==> src/rtl/dcm_lock_ctrl.sv <==
// Reset and lock sequencer for the DCM_SP 100 MHz -> 24 MHz clock generator.
// Runs on CLKIN; retries on lock timeout and latches a fault after repeated failures.
module dcm_lock_ctrl #(
    parameter int unsigned RST_HOLD_CYCLES = 8,
    parameter int unsigned LOCK_TIMEOUT    = 50000,
    parameter int unsigned SETTLE_CYCLES   = 16,
    parameter int unsigned MAX_RETRIES     = 7,
    parameter int unsigned CNT_W           = 20
) (
    input  logic       CLK_IN1,
    input  logic       RESET_N,
    input  logic       DCM_LOCKED,
    input  logic [7:0] DCM_STATUS,
    input  logic       FORCE_RELOCK,
    output logic       DCM_RESET,
    output logic       CLK_OK,
    output logic       SYS_RESET_N,
    output logic [3:0] RETRY_CNT,
    output logic       FAULT
);

    localparam logic [2:0] StRstHold  = 3'd0;
    localparam logic [2:0] StWaitLock = 3'd1;
    localparam logic [2:0] StSettle   = 3'd2;
    localparam logic [2:0] StRun      = 3'd3;
    localparam logic [2:0] StFail     = 3'd4;

    localparam logic [CNT_W-1:0] HoldLast    = CNT_W'(RST_HOLD_CYCLES - 1);
    localparam logic [CNT_W-1:0] TimeoutLast = CNT_W'(LOCK_TIMEOUT - 1);
    localparam logic [CNT_W-1:0] SettleLast  = CNT_W'(SETTLE_CYCLES - 1);
    localparam logic [3:0]       RetryMax    = 4'(MAX_RETRIES);

    logic [2:0]       state_q, state_d;
    logic [CNT_W-1:0] cnt_q, cnt_d;
    logic             dcm_reset_q, dcm_reset_d;
    logic             clk_ok_q, clk_ok_d;
    logic [3:0]       retry_q, retry_d;
    logic             fault_q, fault_d;
    logic [2:0]       sync_m, sync_s;
    logic [3:0]       retry_inc;
    logic             lock_s, stop_s;
    logic             unused_status;

    assign unused_status = ^{DCM_STATUS[7:3], DCM_STATUS[0]};

    // Bit 0: LOCKED, bit 1: CLKIN stopped, bit 2: CLKFX stopped.
    always_ff @(posedge CLK_IN1) begin
        if (!RESET_N) begin
            sync_m <= '0;
            sync_s <= '0;
        end else begin
            sync_m <= {DCM_STATUS[2], DCM_STATUS[1], DCM_LOCKED};
            sync_s <= sync_m;
        end
    end

    assign lock_s    = sync_s[0];
    assign stop_s    = sync_s[1] | sync_s[2];
    assign retry_inc = retry_q + 4'd1;

    always_comb begin
        state_d     = state_q;
        cnt_d       = cnt_q;
        dcm_reset_d = dcm_reset_q;
        clk_ok_d    = clk_ok_q;
        retry_d     = retry_q;
        fault_d     = fault_q;
        unique case (state_q)
            StRstHold: begin
                dcm_reset_d = 1'b1;
                clk_ok_d    = 1'b0;
                if (cnt_q == HoldLast) begin
                    state_d     = StWaitLock;
                    cnt_d       = '0;
                    dcm_reset_d = 1'b0;
                end else begin
                    cnt_d = cnt_q + 1'b1;
                end
            end
            StWaitLock, StSettle: begin
                // Lock wins over a coincident timeout; loss/stop in SETTLE counts as a failure.
                if ((state_q == StWaitLock && !lock_s && cnt_q == TimeoutLast) ||
                    (state_q == StSettle && (!lock_s || stop_s))) begin
                    retry_d     = retry_inc;
                    cnt_d       = '0;
                    dcm_reset_d = 1'b1;
                    if (retry_inc == RetryMax) begin
                        state_d = StFail;
                        fault_d = 1'b1;
                    end else begin
                        state_d = StRstHold;
                    end
                end else if (state_q == StWaitLock && lock_s) begin
                    state_d = StSettle;
                    cnt_d   = '0;
                end else if (state_q == StSettle && cnt_q == SettleLast) begin
                    state_d  = StRun;
                    cnt_d    = '0;
                    clk_ok_d = 1'b1;
                    retry_d  = '0;
                end else begin
                    cnt_d = cnt_q + 1'b1;
                end
            end
            StRun: begin
                if (!lock_s || stop_s || FORCE_RELOCK) begin
                    state_d     = StRstHold;
                    cnt_d       = '0;
                    dcm_reset_d = 1'b1;
                    clk_ok_d    = 1'b0;
                end
            end
            StFail: begin
                dcm_reset_d = 1'b1;
                clk_ok_d    = 1'b0;
                fault_d     = 1'b1;
                if (FORCE_RELOCK) begin
                    state_d = StRstHold;
                    cnt_d   = '0;
                    fault_d = 1'b0;
                    retry_d = '0;
                end
            end
            default: begin
                state_d     = StRstHold;
                cnt_d       = '0;
                dcm_reset_d = 1'b1;
                clk_ok_d    = 1'b0;
            end
        endcase
    end

    always_ff @(posedge CLK_IN1) begin
        if (!RESET_N) begin
            state_q     <= StRstHold;
            cnt_q       <= '0;
            dcm_reset_q <= 1'b1;
            clk_ok_q    <= 1'b0;
            retry_q     <= '0;
            fault_q     <= 1'b0;
        end else begin
            state_q     <= state_d;
            cnt_q       <= cnt_d;
            dcm_reset_q <= dcm_reset_d;
            clk_ok_q    <= clk_ok_d;
            retry_q     <= retry_d;
            fault_q     <= fault_d;
        end
    end

    assign DCM_RESET   = dcm_reset_q;
    assign CLK_OK      = clk_ok_q;
    assign SYS_RESET_N = clk_ok_q;
    assign RETRY_CNT   = retry_q;
    assign FAULT       = fault_q;

endmodule

==> config.mk <==
export PLATFORM = asap7
export DESIGN_NAME = dcm_lock_ctrl
export DESIGN_NICKNAME = d
export VERILOG_FILES = /design/src/rtl/dcm_lock_ctrl.sv
export SDC_FILE = /design/constraint.sdc
export NUM_CORES = 1
export LEC_CHECK = 0
export BUFFER_PORTS_ARGS = -buffer_cell BUFx2_ASAP7_75t_R
export CORE_MARGIN = 2.5
export CORE_UTILIZATION = 64
export CORNER = WC
export DETAILED_ROUTE_END_ITERATION = 8
export PLACE_DENSITY = 0.86
export SLEW_MARGIN = 20
export SYNTH_ARGS = -nofsm -noshare
export SYNTH_HDL_FRONTEND = slang
export SYNTH_SLANG_ARGS = --single-unit
==> constraint.sdc <==
# times in ps, capacitances in fF
create_clock -name CLK_IN1 -period 1238 [get_ports CLK_IN1]
set_clock_uncertainty 5 [all_clocks]
set_input_delay 123.8 -clock CLK_IN1 [delete_from_list [all_inputs] [get_ports CLK_IN1]]
set_output_delay 123.8 -clock CLK_IN1 [all_outputs]
set_load 0.5 [all_outputs]
* After elaboration in Yosys (flattened, before gate mapping)
Index checks and enable logic that the tools add are counted.
** Storage, ports and cells
- Flip-flop bits (word level) :: 36
- Output and inout port bits :: 8
- Logic and storage cells :: 81
** Operators by class
- Add/subtract/negate cells :: 2
- Equality and inequality tests :: 19
- Multiplexer cells :: 33
- Bitwise logic cells :: 1
- Reductions and logical operators :: 18
** Operators with widths (count)
- two-way mux 20 bit :: 6
- case mux 20 bit (4 select lines) :: 1
- two-way mux 3 bit :: 7
- adder 20 x 1 -> 20 bit (second input constant) :: 1
- equality test 20 x 16 -> 1 bit (second input constant) :: 1
- equality test 20 x 3 -> 1 bit (second input constant) :: 1
- equality test 20 x 4 -> 1 bit (second input constant) :: 1
- two-way mux 4 bit :: 4
- inequality test 2 bit (second input constant) :: 8
- case mux 3 bit (4 select lines) :: 1
- AND reduction 4 bit :: 3
- two-way mux 1 bit :: 10
- case mux 4 bit (2 select lines) :: 1
- equality test 3 x 2 -> 1 bit (second input constant) :: 2
- inequality test 3 bit (second input constant) :: 2
- logical AND 1 bit :: 5
- adder 4 x 1 -> 4 bit (second input constant) :: 1
- equality test 4 x 3 -> 1 bit (second input constant) :: 1
- inequality test 4 bit (second input constant) :: 1
- case mux 1 bit (2 select lines) :: 2
- AND reduction 2 bit :: 2
- equality test 3 x 1 -> 1 bit (second input constant) :: 1
- equality test 3 bit (second input constant) :: 1
- zero test 3 bit :: 1
- 7 further kinds :: 9

* Logic depth before layout (Yosys ltp)
Gate-level depths: netlist of run 1.
- Depth after elaboration :: 6
- Depth in mapped cells :: 9

* Worst setup path after synthesis of run 1
OpenSTA, ideal clock, no wires.
- Kind :: register -> register
- Start point :: register cnt_q[14]
- End point :: register cnt_q[11]
- Setup time :: 8.2 ps
- Arrival time :: 508.8 ps
- Data required time :: 1224.8 ps
- Setup slack :: 716.0 ps
- Cell stages (with the launch flop) :: 10
- Path buffers :: 3
- Cells stage by stage :: DFFHQNx1 BUFx6f OR3x1 OR5x1 OR4x1 AND4x1 OA211x2 BUFx6f OA211x2 BUFx3
** On the way
- Cells in the longest elaborated chain, start to end :: 6
- Elaborated cells on any way between the ends :: 11
** Ends and longest elaborated chain
- start, declared :: RTL line 34 : logic [CNT_W-1:0] cnt_q, cnt_d;
- start signal, assigned :: RTL line 143 : cnt_q <= cnt_d;
- equality test 20 x 4 -> 1 bit :: RTL line 96 : end else if (state_q == StSettle && cnt_q == SettleLast) begin
- logical AND 1 bit :: RTL line 96
- two-way mux 20 bit :: RTL line 96
- two-way mux 20 bit :: RTL line 93 : end else if (state_q == StWaitLock && lock_s) begin
- two-way mux 20 bit :: RTL line 82 : if ((state_q == StWaitLock && !lock_s && cnt_q == TimeoutLast) ||
- case mux 20 bit (4 select lines) * :: RTL line 68 : unique case (state_q)
Every way passes the cells marked *; elsewhere a longest branch is shown, timed or not.
A chain may end at the register's enable or synchronous reset.

* Worst setup path in the final report of run 1
- Start point :: register state_q[0]
- End point :: register cnt_q[15]
** On the way
- Cells in the longest elaborated chain, start to end :: 6
- Elaborated cells on any way between the ends :: 19
** Ends and longest elaborated chain
- start, declared :: RTL line 33 : logic [2:0] state_q, state_d;
- start signal, assigned :: RTL line 135 : state_q <= StRstHold;
- start signal, assigned :: RTL line 142 : state_q <= state_d;
- equality test 3 x 2 -> 1 bit / equality test 3 x 1 -> 1 bit (equally long branches)
- logical AND 1 bit (on tied branches) :: RTL line 96, 82
- two-way mux 20 bit / logical AND 1 bit (equally long branches) :: RTL line 96, 82
- two-way mux 20 bit / logical OR 1 bit (equally long branches) :: RTL line 93, 82
- two-way mux 20 bit :: RTL line 82
- case mux 20 bit (4 select lines) :: RTL line 68
Several ways; a longest one is shown, not always the timed one.

==> impl_summary.md, run 1 <==
CTS
Clock-pin slew was measured on the worst setup and hold paths at 49 ps. The number of clock buffers added by TritonCTS is 5. The count of hold-fix buffers inserted at cts is 0. The worst-skew pair later-pin latency is 77 ps. The number of buffers inserted to repair setup after CTS is 0. The clock root buffer master is BUFx2. The number of instances resized during post-cts repair is 0. The TritonCTS clock tree is done. Counting along the longest clock path gives a buffer depth of 2.

The clock sink count is 36. The H-tree depth is 2.

Logic synthesis
After synthesis, the most frequently instantiated cells are DFFHQNx1, INVx1, AND3x1. The biggest area contributor in the post-synthesis netlist is DFFHQNx1. In the synthesized netlist the dominant register cell turns out to be DFFHQNx1. For this run, the number of Yosys warnings is 1. The synthesized netlist occupies a cell area of 29.10 um^2. The gate count of the mapped netlist is 230. The synthesized netlist contains 28 unique library cells. DFFHQNx1 is the most common cell in the netlist. The average size of a mapped cell is 0.1265 um^2.

The register bit total from synthesis is 36. The share of synthesized registers carrying an async set or reset is 0. The share of the Yosys chip area taken by registers is 0.3607. Ranked by total cell area, the synthesized netlist is headed by DFFHQNx1, AND3x1, AND2x2.

The net count after synthesis is 242. The fraction of synthesized cell area taken by the top area cell type is 0.3607.

Global route
Entering global routing, the biggest net connects 21 pins. The total global-route track usage is 0.04154. The number of global-route vias before repair came to 1708. The overflow left after global routing is 0. The first global-routing pass estimated 768 um of wire.

Setup path
The worst setup path is launched from a flip-flop. The required arrival time at the worst endpoint is ~1300 ps. The kind of cell with the highest combined delay along the critical path is simple AND/OR/NAND/NOR gates. The worst setup path category is reg2reg. The count of buffering cells on the critical path with inverters included is 1.

STA classifies the critical path endpoint as a flip-flop. For this run, the slowest stage of the critical path takes about 120 ps. The critical-path cell with the highest stage delay is DFFHQNx1. Data arrives at the worst endpoint at 623 ps. The critical path goes through INVx1 -> AND5x1 -> OR4x1 -> NOR3x1 -> XNOR2x2 -> AND2x2. The highest fanout seen on the critical path is 15.

Run
The count of maximum capacitance violations is 0.

Route
The average vias per placed instance is ~7.1. After detailed routing, the average wire length per cell comes to 1.647 um. The overall via count from detail_route is about 2000.

The final routed wirelength across all metal layers is 458 um. In the routed design, unresolved DRC markers number 0. Once detail routing completed, the nets flagged for antenna violations numbered 0. In this run, the number of DRC markers left after iteration 0 of detailed routing was between 60 and 70. The number of iterations in the first detailed-routing pass is 4.

Timing
The final hold slack is 64.34 ps. The number of pins with negative max-slew slack in the final report came to 0. Of the available clock period, the critical path in the final layout requires 0.4613. Setup slack on the critical path of the routed design comes to 666.9 ps. Setup repair after global routing left no endpoint under its margin. At the pin with the least slew margin, the transition time is 194.0 ps. The headroom to the max-slew limit is 0.3938. The final count of hold timing violations is 0. After layout, the minimum clock period comes to around 570 ps. Setup violations remaining at the end of the flow were counted as 0. Static timing analysis puts the maximum clock frequency at 1.751 GHz.

For the final routed database, the setup TNS stands at 0 ps.

Die
The vertical extent of the die is 11.74 um. The floorplan die area is between 100 and 150 um^2. The floorplan step defined a core boundary enclosing 43.39 um^2. The floorplan has 24 rows. The initial utilization of the core area, before any placement, comes to 0.6707. The floorplan die width is about 12 um. The count of boundary I/O pins is 20.

Power
For this design the ratio of total power to cell area is 2076 mW/mm^2. For this design the total switching power over the nets is roughly 0.019 mW. The sequential group share of total power is 0.513. Of the total power, the share spent switching nets is 0.3077. The maximum vdd ir drop is between 0.0005 and 0.0006 V. The leakage power figure is 390.6 nW. Of the total power, the clock network draws 0.221. The share of total power dissipated in combinational logic is 0.266. Cell internal power was estimated by the tool at 0.04314 mW. The overall power of the completed layout is 0.06288 mW.

Placement
The worst slack after detailed placement is approximately 670 ps. Buffers placed on the I/O ports in this run total 13. Once detailed placement completed, the half-perimeter wirelength came to 348.6 um. The number of placed instances, taps included, is ~270. The weighted congestion reported at the end of routability-driven placement is 0.5189.

Layout
The layout cell share with drive strength beyond 1 is 0.2826. Relative to the synthesized area, the layout overhead comes to 4.057%. For this run, the number of standard cells in the final layout without fillers is 278. The repair_antennas step left the layout with diodes totalling 0.

The number of fillers in the final layout is ~230. For this run, the post-layout net count is around 240.

Outcome
The flow ran to the end, and the final reports show no timing, DRC or antenna violations.

Hold path
The path class of the lowest-slack min-delay path is in2reg.
cell usage in the layout, fill, tap and decap left out, drive strengths merged, types with 8 or more instances in the layout:
| cell | count |
|---|---|
| BUF | 20 |
| AND4 | 10 |
| INV | 27 |
| DFFHQN | 36 |
| OR3 | 16 |
| NAND2 | 10 |
| OR5 | 9 |
| OAI21 | 10 |
| AND2 | 17 |
| AND3 | 21 |
| OA211 | 8 |
final timing paths:
check	startpoint	endpoint	slack (ps)	cells after the start
max reg2reg	state_q[0]	cnt_q[15]	667	6
min reg2reg	sync_m[0]	sync_s[0]	86	2
min	DCM_LOCKED	sync_m[0]	64	2
max	state_q[0]	cnt_q[15]	667	6
area by class of cell:
class / count / area, um^2 / share of cell area
Clock buffer: 7 / 0.5978 / 0.01974
Inverter: 27 / 1.181 / 0.03900
Multi-Input combinational cell: 147 / 15.66 / 0.5171
Sequential cell: 36 / 10.50 / 0.3467
Tap cell: 48 / 1.400 / 0.04622
Timing Repair Buffer: 13 / 0.9477 / 0.03130
sequential cells by signal, summed over array words and instances (netlist names):
| signal | count |
|---|---|
| DCM_RESET | 1 |
| sync_m | 3 |
| CLK_OK | 1 |
| RETRY_CNT | 4 |
| FAULT | 1 |
| state_q | 3 |
| sync_s | 3 |
| cnt_q | 20 |
stage by stage:
step / cell area (um^2) / util
floorplan: 29.10 / -
global placement: 29.68 / 0.6841
detailed placement: 29.68 / 0.6841
CTS: 30.28 / 0.6979
global route: 30.28 / 0.6979
finish: 30.28 / 0.6979
routing by layer:
metal | GRT usage | wire, um
M7 | 0 | 0
M6 | 0 | 0
M5 | 0.01070 | 8
M4 | 0.01862 | 46
M3 | 0.07656 | 220
M2 | 0.09606 | 182
power by group through the flow:
stage          Clock (mW)  Sequential, mW  Combinational [mW]
2_1_floorplan           0          0.0326              0.0169
3_3_place_gp            0          0.0334              0.0166
3_5_place_dp            0          0.0334              0.0166
4_1_cts            0.0140          0.0322              0.0167
5_1_grt            0.0147          0.0324              0.0177
6_report           0.0139          0.0322              0.0167
kinds of logic (layout without fill, tap and decap cells):
| logic type | count (synthesis) | after routing | synth area share |
|---|---|---|---|
| DFF | 36 | 36 | 0.3607 |
| AOI/OAI and AO/OA | 33 | 33 | 0.1478 |
| xor gates and xnor gates | 7 | 7 | 0.03858 |
| and+or+nand+nor | 107 | 107 | 0.3517 |
| buffers and inverters | 47 | 47 | 0.1012 |
Power figures use the tool's default switching activity.
==> run 2: changes to the inputs <==
--- a/config.mk
+++ b/config.mk
@@ -7,10 +7,10 @@
 export LEC_CHECK = 0
 export BUFFER_PORTS_ARGS = -buffer_cell BUFx2_ASAP7_75t_R
 export CORE_MARGIN = 2.5
-export CORE_UTILIZATION = 64
+export CORE_UTILIZATION = 53
 export CORNER = WC
 export DETAILED_ROUTE_END_ITERATION = 8
-export PLACE_DENSITY = 0.86
+export PLACE_DENSITY = 0.77
 export SLEW_MARGIN = 20
 export SYNTH_ARGS = -nofsm -noshare
 export SYNTH_HDL_FRONTEND = slang
==> constraint.sdc (replaced) <==
# times in ps, capacitances in fF
create_clock -name CLK_IN1 -period 460 [get_ports CLK_IN1]
set_clock_uncertainty 5 [all_clocks]
set_input_delay 46 -clock CLK_IN1 [delete_from_list [all_inputs] [get_ports CLK_IN1]]
set_output_delay 46 -clock CLK_IN1 [all_outputs]
set_load 0.5 [all_outputs]
==> impl_summary.md, run 2 (same netlist as run 1, synthesis figures left out) <==
Placement
The weighted congestion reported at the end of routability-driven placement was 0.5220 (+0.60%). The HPWL after detailed placement is 425.8 um (+22%). The count of input and output buffers came to 13 (unchanged).

Global route
The total global-route track usage is 0.04398 (+0.002446). The global-route wire length before repair was 889 um (+16%). The largest net degree at the start of global routing is 21 (unchanged). The overflow left after global routing is 0 (unchanged).

The number of global-route vias before repair is 2049 (+20%).

Die
The initial standard-cell utilization of the core is 0.5645 (-0.1062). The vertical extent of the die is 12.41 um (+5.7%). The area of the placeable core was 51.55 um^2 (+19%).

The total number of placement rows is 26 (+8.3%). The floorplan die area was 154.0 um^2 (+12%). The count of boundary I/O pins is 20 (unchanged). The floorplan die width is 12.41 um (+5.7%).

Setup path
The startpoint kind of the worst setup timing path is a flip-flop. The highest fanout seen on the critical path is 12 (-3). The critical path is of the reg2reg type. The slack of the worst reg-to-reg path is -9 ps (-676 ps).

The endpoint type of the worst setup path is a flip-flop. The data arrival time of the worst path came to 525 ps (-98 ps). The required arrival time at the worst endpoint is 515 ps (-774 ps).

Layout
The final design utilization is 0.6827 (-0.01523). Leaving out fill and tap cells, the most frequent cells in the layout are BUFx2, DFFHQNx1, INVx1. The layout cell share with drive strength beyond 1 is 0.4355 (+0.1529). The area used by sequential logic in the layout is 10.50 um^2 (unchanged). The most common library cell in the layout ignoring fill and taps is BUFx2. The final-stage net count is 298 (+23%). The diode insertion count for antenna repair came to 0 (unchanged). The layout overhead on the synthesized area is 20.94%.

The combined area of the multi-input logic cells is 15.78 um^2 (+0.75%). The number of fillers in the final layout was 276 (+22%). The number of flip-flops under the largest register name is 20 (unchanged).

cnt_q holds more flip-flops than any other register.

Timing
Setup repair after global routing could not meet its margin everywhere. The final hold slack was 7.717 ps (-56.62 ps). The headroom to the max-slew limit is 0.6836 (+0.2898).

The number of pins with negative max-slew slack in the final report is 0 (unchanged). The final worst setup slack came to -9.473 ps (-676.3 ps). The final critical-path share of the clock period came to 1.021 (+0.5592).

The peak clock frequency supported by timing is 2.130 GHz (+22%). The minimum period implied by the final worst setup slack was 469.5 ps (-101.7 ps). The final count of hold timing violations is 0 (unchanged). The setup-violating endpoint count in the final report came to 21 (+21). The measured slew at the worst slew-check pin is 101.2 ps (-92.73 ps).

Route
The mean routed wirelength per cell is 1.605 um (-2.6%). The average vias per placed instance came to 6.628 (-7.2%). The overall via count from detail_route was 2247 (+13%). The number of nets with antenna violations after detailed routing is 0 (unchanged).

The number of remaining DRC errors is 0 (unchanged). The violation count after the first detailed-routing iteration was 87 (+36%). The final routed wirelength across all metal layers was 544 um (+19%).

The number of iterations in the first detailed-routing pass is 3 (-1).

CTS
The clock-pin slew of the registers on the worst-case setup and hold paths was 54 ps (+5 ps). The maximum number of buffers from clock root to sink is 2 (unchanged). The H-tree depth is 2 (unchanged). The CTS buffer count is 5 (unchanged). The worst-skew pair later-pin latency was 80 ps (+3 ps). The tree is rooted in a BUFx2. The clock sink count was 36 (unchanged). TritonCTS built the clock tree.

Power
The leakage power figure is 501.2 nW (+28%). The maximum vdd ir drop is 0.001384 V (+160%). The cell area power density is 5527 mW/mm^2 (+170%).

Hold path
The path class of the lowest-slack min-delay path is in2reg.

Run
The count of maximum capacitance violations is 0 (unchanged).

Outcome
The flow ran to the end, but the final reports show violations. The checks that failed: setup timing.
## run 2: cell count changes in the layout (fill, tap and decap cells not counted), sizes merged
cell,before,now
BUF,20,76
INV,27,28
## run 2: area by class of cell
type / count / area share
flip-flops and latches: 36 / 0.2983
clock inverters: 1 / 0.002071
repair buffers: 69 / 0.1553
inverters: 27 / 0.03480
clock buffers: 7 / 0.01823
multi-input cells: 147 / 0.4482
well taps: 52 / 0.04308
## run 2: stage by stage
stage          total power, mW  cell area, um^2  setup WS (ps)  setup TNS [ps]  cells
4_1_cts                 0.1920            34.92         -10.97          -105.5    338
2_1_floorplan           0.1334            29.22         -42.52          -204.6    230
6_report                0.1945            35.20         -9.473          -102.5    339
3_5_place_dp            0.1488            33.55         -15.01          -163.6    322
5_1_grt                 0.2005            35.20         -23.93          -344.6    339
3_3_place_gp            0.1487            33.55         -11.55          -144.6    322
## run 2: routing by layer
| metal | routed length [um] | global-route usage |
|---|---|---|
| M7 | 0 | 0 |
| M6 | 0 | 0 |
| M5 | 12 | 0.01150 |
| M4 | 40 | 0.01257 |
| M3 | 281 | 0.09167 |
| M2 | 210 | 0.09573 |
## run 2: final timing paths
check | startpoint | end | depth (start not counted)
worst max-delay path | state_q[0] | cnt_q[6] | 7
worst min-delay path | DCM_LOCKED | sync_m[0] | 3
worst max register to register | state_q[0] | cnt_q[6] | 7
worst min register to register | sync_m[2] | sync_s[2] | 2
## run 2: what timing repair did
| item | 4_1_cts | 5_1_grt |
|---|---|---|
| gates cloned | 0 | 0 |
| setup buffers | 5 | 2 |
| pin swaps | 3 | 10 |
| setup endpoints to repair | 17 | 27 |
| hold buffers | 3 | 0 |
| hold endpoints to repair | 3 | 0 |
| gates resized for setup | 1 | 8 |
## run 2: critical path, cell delays in order (launching register included)
cell	delay, ps
DFFHQNx1	114
INVx2	26
AND5x1	46
OR4x1	64
BUFx6f	37
OR5x1	82
XNOR2x2	48
AND2x2	28
## run 2: power breakdown
group | switching [mW] | leakage [nW] | internal, mW
Sequential | 0.00477 | 93.7 | 0.0801
Clock | 0.0246 | 11.0 | 0.0182
Combinational | 0.0298 | 397 | 0.0365
Total | 0.0592 | 501 | 0.135
==> run 3: changes to the inputs <==
--- a/config.mk
+++ b/config.mk
@@ -5,12 +5,14 @@
 export SDC_FILE = /design/constraint.sdc
 export NUM_CORES = 1
 export LEC_CHECK = 0
+export ABC_AREA = 1
 export BUFFER_PORTS_ARGS = -buffer_cell BUFx2_ASAP7_75t_R
 export CORE_MARGIN = 2.5
-export CORE_UTILIZATION = 53
+export CORE_UTILIZATION = 55
 export CORNER = WC
 export DETAILED_ROUTE_END_ITERATION = 8
-export PLACE_DENSITY = 0.77
+export GPL_TIMING_DRIVEN = 0
+export PLACE_DENSITY = 0.79
 export SLEW_MARGIN = 20
 export SYNTH_ARGS = -nofsm -noshare
 export SYNTH_HDL_FRONTEND = slang
==> impl_summary.md, run 3 <==
Hold path
The worst hold path belongs to the class in2reg. The path with the worst hold slack has its endpoint at sync_m[1]. The worst hold path cell count is 3 (unchanged).

The start point of the worst min-delay path is DCM_STATUS[1].

Timing
The final critical-path share of the clock period is 0.9746 (-0.04601). The final count of hold timing violations is 0 (unchanged). The number of pins with negative max-slew slack in the final report is 0 (unchanged). The setup-violating endpoint count in the final report is 0 (-100%). The headroom to the max-slew limit came to 0.6706 (-0.01302). The peak clock frequency supported by timing was 2.231 GHz (+4.7%). The measured slew at the worst slew-check pin came to 105.4 ps (+4.168 ps). The minimum period implied by the final worst setup slack was 448.3 ps (-21.17 ps).

Setup repair after global routing left no endpoint under its margin. The setup total negative slack is 0 ps (+102.5 ps). The final worst setup slack is 11.69 ps (+21.17 ps).

Setup path
The required arrival time at the worst endpoint was 513 ps (-2 ps). In this run the critical register-to-register path is launched from state_q[2]. The slack of the worst reg-to-reg path is 12 ps (+21 ps). The startpoint kind of the worst setup timing path is a flip-flop.

The data arrival time of the worst path is 502 ps (-23 ps). The worst register-to-register path ends at cnt_q[3]. The endpoint type of the worst setup path is a flip-flop. The worst setup path category is reg2reg.

The worst-case reg-to-reg path depth was 7 (unchanged). The highest fanout seen on the critical path is 10 (-2).

Logic synthesis
The number of warnings issued by yosys is 1 (unchanged). The count of unique library cells instantiated by Yosys was 28 (unchanged). The synthesized cell area is 35.12 um^2 (+21%).

The net count after synthesis is 296 (+22%). The largest total area in the synthesized netlist belongs to DFFHQNx1. After synthesis, the most frequently instantiated cells are NAND2x1, NOR2x1, DFFHQNx1. The gate count of the mapped netlist was 284 (+23%). The fraction of synthesized cell area taken by the top area cell type is 0.2989 (-0.06184). The part of the Yosys area used for sequential elements came to 0.2989 (-0.06184). The register bit total from synthesis is 36 (unchanged).

Ranked by total cell area, the synthesized netlist is headed by DFFHQNx1, NAND2x1, NOR2x1. The average size of a mapped cell is 0.1237 um^2 (-2.3%). NAND2x1 is the most common cell in the netlist. The dominant register cell in the synthesized netlist is DFFHQNx1. The share of synthesized registers carrying an async set or reset is 0 (unchanged).

Route
The average vias per placed instance is 6.005 (-9.4%). The violation count after the first detailed-routing iteration is 45 (-48%). The number of iterations in the first detailed-routing pass is 3 (unchanged). The mean routed wirelength per cell came to 1.543 um (-3.9%).

The number of nets with antenna violations after detailed routing is 0 (unchanged). The overall via count from detail_route is 2258 (+0.49%). The final routed wirelength across all metal layers came to 580 um (+6.6%).

The number of remaining DRC errors is 0 (unchanged).

CTS
The CTS buffer count was 5 (unchanged). The clock-pin slew of the registers on the worst-case setup and hold paths is 58 ps (+4 ps). The clock sink count was 36 (unchanged). The TritonCTS clock tree is done.

In this run the clock root is driven by a BUFx2. The maximum number of buffers from clock root to sink is 2 (unchanged). The H-tree depth is 2 (unchanged).

The worst-skew pair later-pin latency is 81 ps (about the same).

Die
The initial standard-cell utilization of the core came to 0.5853 (+0.02079). The area of the placeable core is 60.01 um^2 (+16%). The count of boundary I/O pins is 20 (unchanged).

The vertical extent of the die was 12.99 um (+4.7%). The floorplan die area came to 168.8 um^2 (+9.6%). The floorplan die width is 12.99 um (+4.7%). The total number of placement rows was 28 (+7.7%).

Layout
The layout overhead on the synthesized area is 13.12%. The final-stage net count is 331 (+11%). The diode insertion count for antenna repair is 0 (unchanged). The layout cell share with drive strength beyond 1 is 0.2500 (-0.1855). The area used by sequential logic in the layout came to 10.50 um^2 (unchanged). The library cells used most frequently in the layout, excluding fill and tap cells, are NAND2x1, NOR2x1, DFFHQNx1. The number of non-filler instances in the completed layout is 376 (+11%). The number of flip-flops under the largest register name came to 20 (unchanged).

The most common library cell in the layout ignoring fill and taps is NAND2x1. The largest register by flop count is cnt_q. The number of fillers in the final layout is 300 (+8.7%). The final design utilization is 0.6621 (-0.02064). The combined area of the multi-input logic cells is 22.34 um^2 (+42%). The finished layout cell area is 39.73 um^2 (+13%).

Power
The maximum vdd ir drop came to 0.001380 V (-0.26%). The leakage power figure is 511.7 nW (+2.1%). The cell area power density came to 4457 mW/mm^2 (-19%).

Placement
The number of instances in the placed design came to 352 (+9.3%). The HPWL after detailed placement is 451.7 um (+6.1%). The cell area after placement is 37.63 um^2 (+12%). The count of input and output buffers is 12 (-1).

The weighted congestion reported at the end of routability-driven placement is 0.5677 (+8.8%). The worst slack after detailed placement is -18.38 ps (-3.375 ps).

Global route
The total global-route track usage came to 0.04366 (-0.0003194). The overflow left after global routing was 0 (unchanged). The number of global-route vias before repair is 2154 (+5.1%). The largest net degree at the start of global routing was 13 (-38%).

The global-route wire length before repair came to 960 um (+8.0%).

Run
The count of maximum capacitance violations came to 0 (unchanged).

Outcome
The run finished with clean final reports.
-- run 3: cell count changes after synthesis, moves of 7 or more --
cell     previous run  this run
OR4x1               7         0
NOR3x1              2        13
NOR2x1              5        46
BUFx2              13         5
AND3x1             21         6
OA211x2             8         0
AND4x1             10         2
AOI21x1             0        15
NAND3x1             1        21
AND2x2             17         9
OR5x1               9         0
NAND2x1            10        51
OR3x1              16         3
-- run 3: through the flow --
| stage | hold slack, ps | power, mW |
|---|---|---|
| floorplan | 50.63 | 0.1319 |
| global placement | 67.41 | 0.1390 |
| detailed placement | 67.47 | 0.1391 |
| CTS | 4.590 | 0.1757 |
| global route | 0.1458 | 0.1831 |
| finish | 5.501 | 0.1771 |
-- run 3: worst max-delay path by stage --
stage               start          to  slack [ps]  cells past startpoint
5_1_grt          cnt_q[0]   cnt_q[15]           1                      8
6_report       state_q[2]    cnt_q[3]          12                      7
2_1_floorplan  state_q[0]  state_q[0]          17                     10
4_1_cts        state_q[0]   cnt_q[12]           2                      8
3_3_place_gp   state_q[0]  state_q[0]         -14                     10
3_5_place_dp   state_q[0]  state_q[0]         -18                     10
-- run 3: cell type report --
class,instances,share of cell area
buffer,10,0.02385
clock buffer,5,0.009174
clock inverter,3,0.005505
inverter,35,0.04000
multi-input combinational,203,0.5622
sequential,36,0.2642
tap,56,0.04110
timing repair buffer,28,0.05394
-- run 3: where the power goes --
group	total, mW	internal, mW	switching [mW]
Combinational	0.0566	0.0212	0.0349
Clock	0.0374	0.0110	0.0264
Sequential	0.0831	0.0791	0.00395
Total	0.177	0.111	0.0652
-- run 3: worst max-delay path, stage by stage, from the launching register on --
cell and delay (ps):
DFFHQNx1 114, INVx1 44, AND4x1 64, AOI21x1 37
BUFx6f 46, NAND3x1 33, XNOR2x2 64, NOR3x1 17
-- run 3: cells by family after synthesis --
logic type      count (synthesis)  share of synthesized area
simple gates                  157                     0.4707
compound gates                 39                     0.1283
buf+inv                        45                    0.07015
flops                          36                     0.2989
xor+xnor                        7                    0.03196
-- run 3: timing repair --
| action | 4_1_cts | 5_1_grt |
|---|---|---|
| pin swaps | 2 | 0 |
| hold buffers | 3 | 1 |
| hold endpoints to repair | 3 | 1 |
| resized for setup | 2 | 4 |
| setup buffers | 11 | 1 |
| setup endpoints to repair | 20 | 20 |
-- run 3: routing by layer --
layer	vias up	GRT usage	share of wire	routed length (um)
M1	965	-	-	-
M2	1193	0.1003	0.41	235
M3	85	0.08671	0.49	283
M4	15	0.01335	0.084	49
M5	0	0.01044	0.021	12
M6	0	0	0	0
M7	-	0	0	0
